<file path="src/rtl/mhd_pkg.sv">
// Shared types and width helpers for the Hamming-distance sequence checker.
package mhd_pkg;

  typedef enum logic [1:0] {
    ST_IDLE  = 2'd0,
    ST_RUN   = 2'd1,
    ST_DRAIN = 2'd2,
    ST_DONE  = 2'd3
  } state_t;

  // Bits needed to hold a distance of 0..width inclusive.
  function automatic int hd_width(input int width);
    return $clog2(width + 1);
  endfunction

endpackage

</file>
<file path="src/rtl/mhd_popcount.sv">
// Combinational population count of a WIDTH-bit word.
module mhd_popcount
  import mhd_pkg::*;
#(
  parameter  int WIDTH = 16,
  localparam int HD_W  = hd_width(WIDTH)
) (
  input  logic [WIDTH-1:0] d,
  output logic [HD_W-1:0]  cnt
);

  always_comb begin
    cnt = '0;
    for (int i = 0; i < WIDTH; i++) begin
      cnt = cnt + HD_W'(d[i]);
    end
  end

endmodule

</file>
<file path="config.mk">
export PLATFORM = asap7
export DESIGN_NAME = mhd_popcount
export DESIGN_NICKNAME = d
export VERILOG_FILES = /design/src/rtl/mhd_pkg.sv /design/src/rtl/mhd_popcount.sv
export SDC_FILE = /design/constraint.sdc
export NUM_CORES = 1
export LEC_CHECK = 0
export ABC_AREA = 1
export BUFFER_PORTS_ARGS = -buffer_cell BUFx2_ASAP7_75t_R
export CORE_AREA = 1 1 5.1 5.3
export CORNER = BC
export DETAILED_ROUTE_END_ITERATION = 10
export DIE_AREA = 0 0 6.1 6.3
export PLACE_DENSITY = 0.66
export SLEW_MARGIN = 5
export SYNTH_ARGS = -nofsm -noshare
export SYNTH_HDL_FRONTEND = slang
export SYNTH_SLANG_ARGS = --single-unit
</file>
<file path="constraint.sdc">
# times in ps, capacitances in fF
create_clock -name vclk -period 760
set_input_delay 114 -clock vclk [all_inputs]
set_output_delay 114 -clock vclk [all_outputs]
set_load 2 [all_outputs]
</file>
; ---- Yosys cells after proc, flatten, opt, wreduce, memory -nomap -nowiden
; Cells that the tools add are included.
[word_totals]
ff_bits = 0
input_bits = 16
out_inout_bits = 5
word_cells = 15
[classes]
addsub = 15
[ops]
columns = cell, count
row1 = $add A5 B1 Y5, 11
row2 = $add A4 B1 Y5, 1
row3 = $add A3 B1 Y4, 1
row4 = $add A2 B1 Y3, 1
row5 = $add A1 B1 Y2, 1

; ---- Depth between registers and ports, before layout
; Gate-level depths: netlist of run 1.
[depth]
ltp_word = 15
mapped_depth = 13
mapped_depth_nobuf = 13

; ---- Worst setup path after synthesis of run 1
; No wires, ideal clock.
[synth_path]
path_kind = input to output
start = input port d[7]
end = output port cnt[3]
arrival_time_ps = 436.4
required_ps = 646.0
path_slack_ps = 209.6
stages = 13
n_path_buf = 0
cell_sequence = INVx1 -> FAx1 -> INVx1 -> FAx1 -> INVx1 -> FAx1 -> INVx1 -> FAx1 -> NAND2x2 -> OAI21x1 -> NAND2x1 -> OAI21x1 -> XOR2x1
[synth_via]
elab_chain_cells = 9
[synth_lines]
columns = item, line
row1 = "start, declared", mhd_popcount.sv:8  ; input logic [WIDTH-1:0] d,
row2 = $add A5 B1 Y5 (9 in series), mhd_popcount.sv:15  ; cnt = cnt + HD_W'(d[i]);
row3 = "end, declared", mhd_popcount.sv:9  ; output logic [HD_W-1:0] cnt
; Every way passes these cells.

; ---- Worst setup path after layout of run 1
; Ends and elaborated chain as after synthesis.

==> flow_metrics.env, run 1 <==
export IMPL_setup_worst_path_start_class="input pin"
export IMPL_synth_xor_area_share_pct=12.01
export IMPL_fin_crit_sh_pct=77.74
export IMPL_max_freq_mhz=1693
export IMPL_synth_compound_area_share_pct=14.62
export IMPL_routed_wl_um=89
export IMPL_synth_simple_area_share_pct=15.14
export IMPL_ir_drop_uv=2098
export IMPL_slew_viol_final=0
export IMPL_synth_common_cells="20 x INVx1, 10 x FAx1, 4 x OAI21x1, 3 x AOI21x1, 3 x INVx2"
export IMPL_fin_crit_ps=590.8
export IMPL_holdPathStages=3
export IMPL_tightestPinTransition_ps=99.87
export IMPL_num_vias=405
export IMPL_worstHoldStart="d[2]"
export IMPL_grt_max_degree=6
export IMPL_cp_arrival_ps=477
export IMPL_first_pass_iters=2
export IMPL_finalPower_mw=0.06858
export IMPL_die_area_um2=38.43
export IMPL_core_area_um2=16.40
export IMPL_nClkBuffers=0
export IMPL_stdcell_count=104
export IMPL_grt_pass1_wl_um=171
export IMPL_seq_cells=0
export IMPL_ys_warnings_count=1
export IMPL_n_fill_cell=117
export IMPL_io_buffers=21
export IMPL_drv_cap=0
export IMPL_drive_gt1_share_pct=40.54
export IMPL_cts_setup_buffers=0
export IMPL_pin_count=21
export IMPL_yosysSeqAreaShare_pct=0
export IMPL_hp_class="input pin to primary output"
export IMPL_status="complete, no violations"
export IMPL_cp_max_fo=5
export IMPL_synth_top_area_cell="FAx1"
export IMPL_seq_area_um2=0
export IMPL_nets=102
export IMPL_hold_end="cnt[0]"
export IMPL_ys_types=16
export IMPL_die_h_um=6.300
export IMPL_synth_most_common_cell="INVx1"
export IMPL_num_antenna_cells=0
export IMPL_dp_cells=104
export IMPL_drt_initial_drc_count=9
export IMPL_area_delta_synth_final_pct=43.08
export IMPL_setup_violations=0
export IMPL_grt_pass1_vias=495
export IMPL_synth_avg_cell_area_um2=0.1054
export IMPL_dp_hpwl_um=94.20
export IMPL_synth_area_um2=5.584
export IMPL_drc=0
export IMPL_synth_comb_area_leader="adder cells"
export IMPL_fp_dieW_um=6.100
export IMPL_required_ps=646
export IMPL_path_class="input pin to primary output"
export IMPL_rsz0062_at_grt="no"
export IMPL_postCtsHoldBufs=0
export IMPL_finalHoldViolCount=0
export IMPL_tns_ps=0
export IMPL_relSlewSlack_pct=68.79
export IMPL_yosysTopAreaCellShare_pct=36.55
export IMPL_ant_nets=0
export IMPL_p_leak_nw=4.483
export IMPL_power_density_nw_per_um2=8584
export IMPL_synth_fp_nets=79
export IMPL_place_congestion=0.4710
export IMPL_rows=15
export IMPL_yosys_top_cells_area="FAx1 37%, INVx1 16%, OAI21x1 8.4%"
export IMPL_synth_adder_area_share_pct=36.55
export IMPL_routed_via_density=3.894
export IMPL_grt_overflow=0
export IMPL_ctsResizeCount=0
export IMPL_grt_usage_pct=3.178
export IMPL_synthCells=53
export IMPL_wl_per_cell_um=0.8558
export IMPL_endpoint_kind="primary output"
export IMPL_start_util_pct=34.04
-- cell type report --
| class | instances | area, µm² | share of cell area (%) |
|---|---|---|---|
| inverters | 25 | 1.210 | 15.15 |
| repair buffers | 21 | 1.531 | 19.16 |
| multi-input cells | 28 | 4.374 | 54.74 |
| well taps | 30 | 0.8748 | 10.95 |
-- logic make-up (layout without fill, tap and decap cells) --
| group | after synthesis | count (layout) |
|---|---|---|
| xor gates and xnor gates | 4 | 4 |
| and+or+nand+nor | 7 | 7 |
| adders and majority gates | 10 | 10 |
| AOI/OAI and AO/OA | 7 | 7 |
| buffers and inverters | 25 | 46 |
-- through the flow --
| step | area (µm²) | hold WS [ps] | setup slack, ps | util [%] |
|---|---|---|---|---|
| 3_5_place_dp | 7.990 | 273.7 | 165.6 | 48.71 |
| 2_1_floorplan | 5.584 | 245.1 | 209.6 | - |
| 5_1_grt | 7.990 | 274.7 | 151.7 | 48.71 |
| 3_3_place_gp | 7.990 | 273.7 | 166.6 | 48.71 |
| 4_1_cts | 7.990 | 273.8 | 165.5 | 48.71 |
| 6_report | 7.990 | 273.6 | 169.2 | 48.71 |
-- where the power goes --
part	switching (mW)	total, mW	leakage (nW)	internal (mW)
Combinational	0.0379	0.0686	4.48	0.0306
Clock	0	0	0	0
Sequential	0	0	0	0
-- how the worst max path moves through the flow --
stage,from,endpoint,cells past startpoint
detailed placement,d[7],cnt[3],15
floorplan,d[7],cnt[3],13
CTS,d[7],cnt[3],15
finish,d[7],cnt[3],15
global placement,d[7],cnt[3],15
global route,d[7],cnt[3],15
-- worst max-delay path, stage by stage --
cell and delay (ps):
BUFx2 10, INVx1 8, FAx1 69, INVx1 14, FAx1 33, INVx1 14
FAx1 31, INVx1 12, FAx1 75, NAND2x2 29, OAI21x1 10, NAND2x1 11
OAI21x1 9, XOR2x1 18, BUFx2 16
-- layout by cell type, fill, tap and decap left out, types with 2 or more instances in the layout --
cell type and count:
INVx2 3, XOR2x2 2, INVx1 20, NAND2x1 2
FAx1 10, OAI21x1 4, AOI21x1 3, BUFx2 21
-- routing by layer --
layer / up-vias / track usage, % / wire length, µm
M1: 165 / - / -
M2: 213 / 5.876 / 26
M3: 21 / 6.509 / 40
M4: 6 / 2.179 / 16
M5: 0 / 0.9793 / 6
M6: 0 / 0 / 0
M7: - / 0 / 0
Note: power is estimated with default switching activity, not from simulation.
==> run 2, diff against run 1 <==
--- a/config.mk
+++ b/config.mk
@@ -11,7 +11,7 @@
 export CORNER = BC
 export DETAILED_ROUTE_END_ITERATION = 10
 export DIE_AREA = 0 0 6.1 6.3
-export PLACE_DENSITY = 0.66
+export PLACE_DENSITY = 0.68
 export SLEW_MARGIN = 5
 export SYNTH_ARGS = -nofsm -noshare
 export SYNTH_HDL_FRONTEND = slang
==> constraint.sdc (replaced) <==
# times in ps, capacitances in fF
create_clock -name vclk -period 534
set_input_delay 80.1 -clock vclk [all_inputs]
set_output_delay 80.1 -clock vclk [all_outputs]
set_load 2 [all_outputs]
==> flow_metrics.env, run 2 (synthesis gave the netlist of run 1 again) <==
export IMPL_status="complete, no violations"
export IMPL_worstHoldStart="d[2]"
export IMPL_num_antenna_cells=0
export IMPL_path_class="input pin to primary output"
export IMPL_ctsResizeCount=0
export IMPL_p_leak_nw=4.614
export IMPL_fp_dieW_um=6.100
export IMPL_rsz0062_at_grt="no"
export IMPL_cp_max_fo=3
export IMPL_grt_max_degree=6
export IMPL_max_freq_mhz=2097
export IMPL_routed_wl_um=87
export IMPL_power_density_nw_per_um2=12350
export IMPL_drt_initial_drc_count=12
export IMPL_fin_crit_sh_pct=89.31
export IMPL_grt_overflow=0
export IMPL_slew_viol_final=0
export IMPL_holdPathStages=3
export IMPL_n_fill_cell=105
export IMPL_seq_area_um2=0
export IMPL_rows=15
export IMPL_num_vias=420
export IMPL_start_util_pct=34.04
export IMPL_grt_pass1_vias=494
export IMPL_cp_arrival_ps=397
export IMPL_endpoint_kind="primary output"
export IMPL_cp_cell_sequence="BUFx2, FAx1, FAx1, INVx1, FAx1, INVx1, FAx1, INVx2, OAI21x1, NAND2x1, OAI21x1, XOR2x1, BUFx2"
export IMPL_setup_worst_path_start_class="input pin"
export IMPL_pin_count=21
export IMPL_relSlewSlack_pct=74.33
export IMPL_io_buffers=21
export IMPL_tightestPinTransition_ps=82.14
export IMPL_ant_nets=0
export IMPL_area_delta_synth_final_pct=46.22
export IMPL_drive_gt1_share_pct=42.11
export IMPL_nets=104
export IMPL_drv_cap=0
export IMPL_mostFrequentLayoutCells="21 x BUFx2, 20 x INVx1, 10 x FAx1"
export IMPL_dp_hpwl_um=92.10
export IMPL_hp_class="input pin to primary output"
export IMPL_place_congestion=0.4573
export IMPL_hold_end="cnt[0]"
export IMPL_setup_ws_ps=57.07
export IMPL_max_stage_delay_ps=55
export IMPL_nClkBuffers=0
export IMPL_grt_pass1_wl_um=182
export IMPL_wl_per_cell_um=0.8208
export IMPL_die_h_um=6.300
export IMPL_dp_slack_ps=53.47
export IMPL_cts_setup_buffers=0
export IMPL_place_area_um2=8.165
export IMPL_grt_usage_pct=3.392
export IMPL_fin_crit_ps=476.9
export IMPL_drc=0
export IMPL_crit_top_cell="FAx1"
export IMPL_crit_start="d[1]"
export IMPL_routed_via_density=3.962
export IMPL_core_area_um2=16.40
export IMPL_final_cell_area_um2=8.165
export IMPL_cp_slowest_cell="FAx1"
export IMPL_multi_input_area_um2=4.374
export IMPL_first_pass_iters=2
export IMPL_die_area_um2=38.43
export IMPL_required_ps=454
export IMPL_postCtsHoldBufs=0
export IMPL_finalHoldViolCount=0
export IMPL_final_common_cell="BUFx2"
export IMPL_setup_violations=0
export IMPL_tns_ps=0
export IMPL_seq_cells=0
export IMPL_ir_drop_uv=3185
export IMPL_worst_hold_slack_ps=205.7
-- run 2: cell count changes in the layout (fill, tap and decap cells not counted) --
cell,delta
BUFx3,+2
-- run 2: how the worst max path moves through the flow --
stage / cells past startpoint / to
after global routing: 13 / cnt[3]
after floorplan: 13 / cnt[3]
after detailed placement: 13 / cnt[3]
after global placement: 13 / cnt[3]
after CTS: 13 / cnt[3]
final: 13 / cnt[3]
-- run 2: layout make-up --
class | count | area share (%)
repair buffers | 23 | 20.89
well taps | 30 | 10.71
inverters | 25 | 14.82
multi-input cells | 28 | 53.57
-- run 2: metrics by stage --
stage               utilization, %  power (mW)  instances
floorplan                        -     0.07700         53
global placement             49.78      0.1016        106
detailed placement           49.78      0.1021        106
CTS                          49.78      0.1022        106
global route                 49.78      0.1064        106
finish                       49.78      0.1008        106
-- run 2: metal layers --
metal | vias to the layer above | routed length [µm] | GRT usage [%]
M2 | 216 | 24 | 7.246
M7 | - | 0 | 0
M3 | 25 | 40 | 6.509
M5 | 0 | 9 | 1.632
M4 | 9 | 12 | 1.261
M1 | 170 | - | -
M6 | 0 | 0 | 0
-- run 2: power breakdown --
group / total (mW) / internal, mW / switching, mW
clock network: 0 / 0 / 0
registers: 0 / 0 / 0
logic: 0.101 / 0.0461 / 0.0548
total: 0.101 / 0.0461 / 0.0548
-- run 2: worst max-delay path: cells and delay by family --
family | cells | cell delay [ps]
buf+inv | 5 | 75
xor+xnor | 1 | 17
fa+ha+maj | 4 | 190
simple gates | 1 | 9
compound gates | 2 | 25
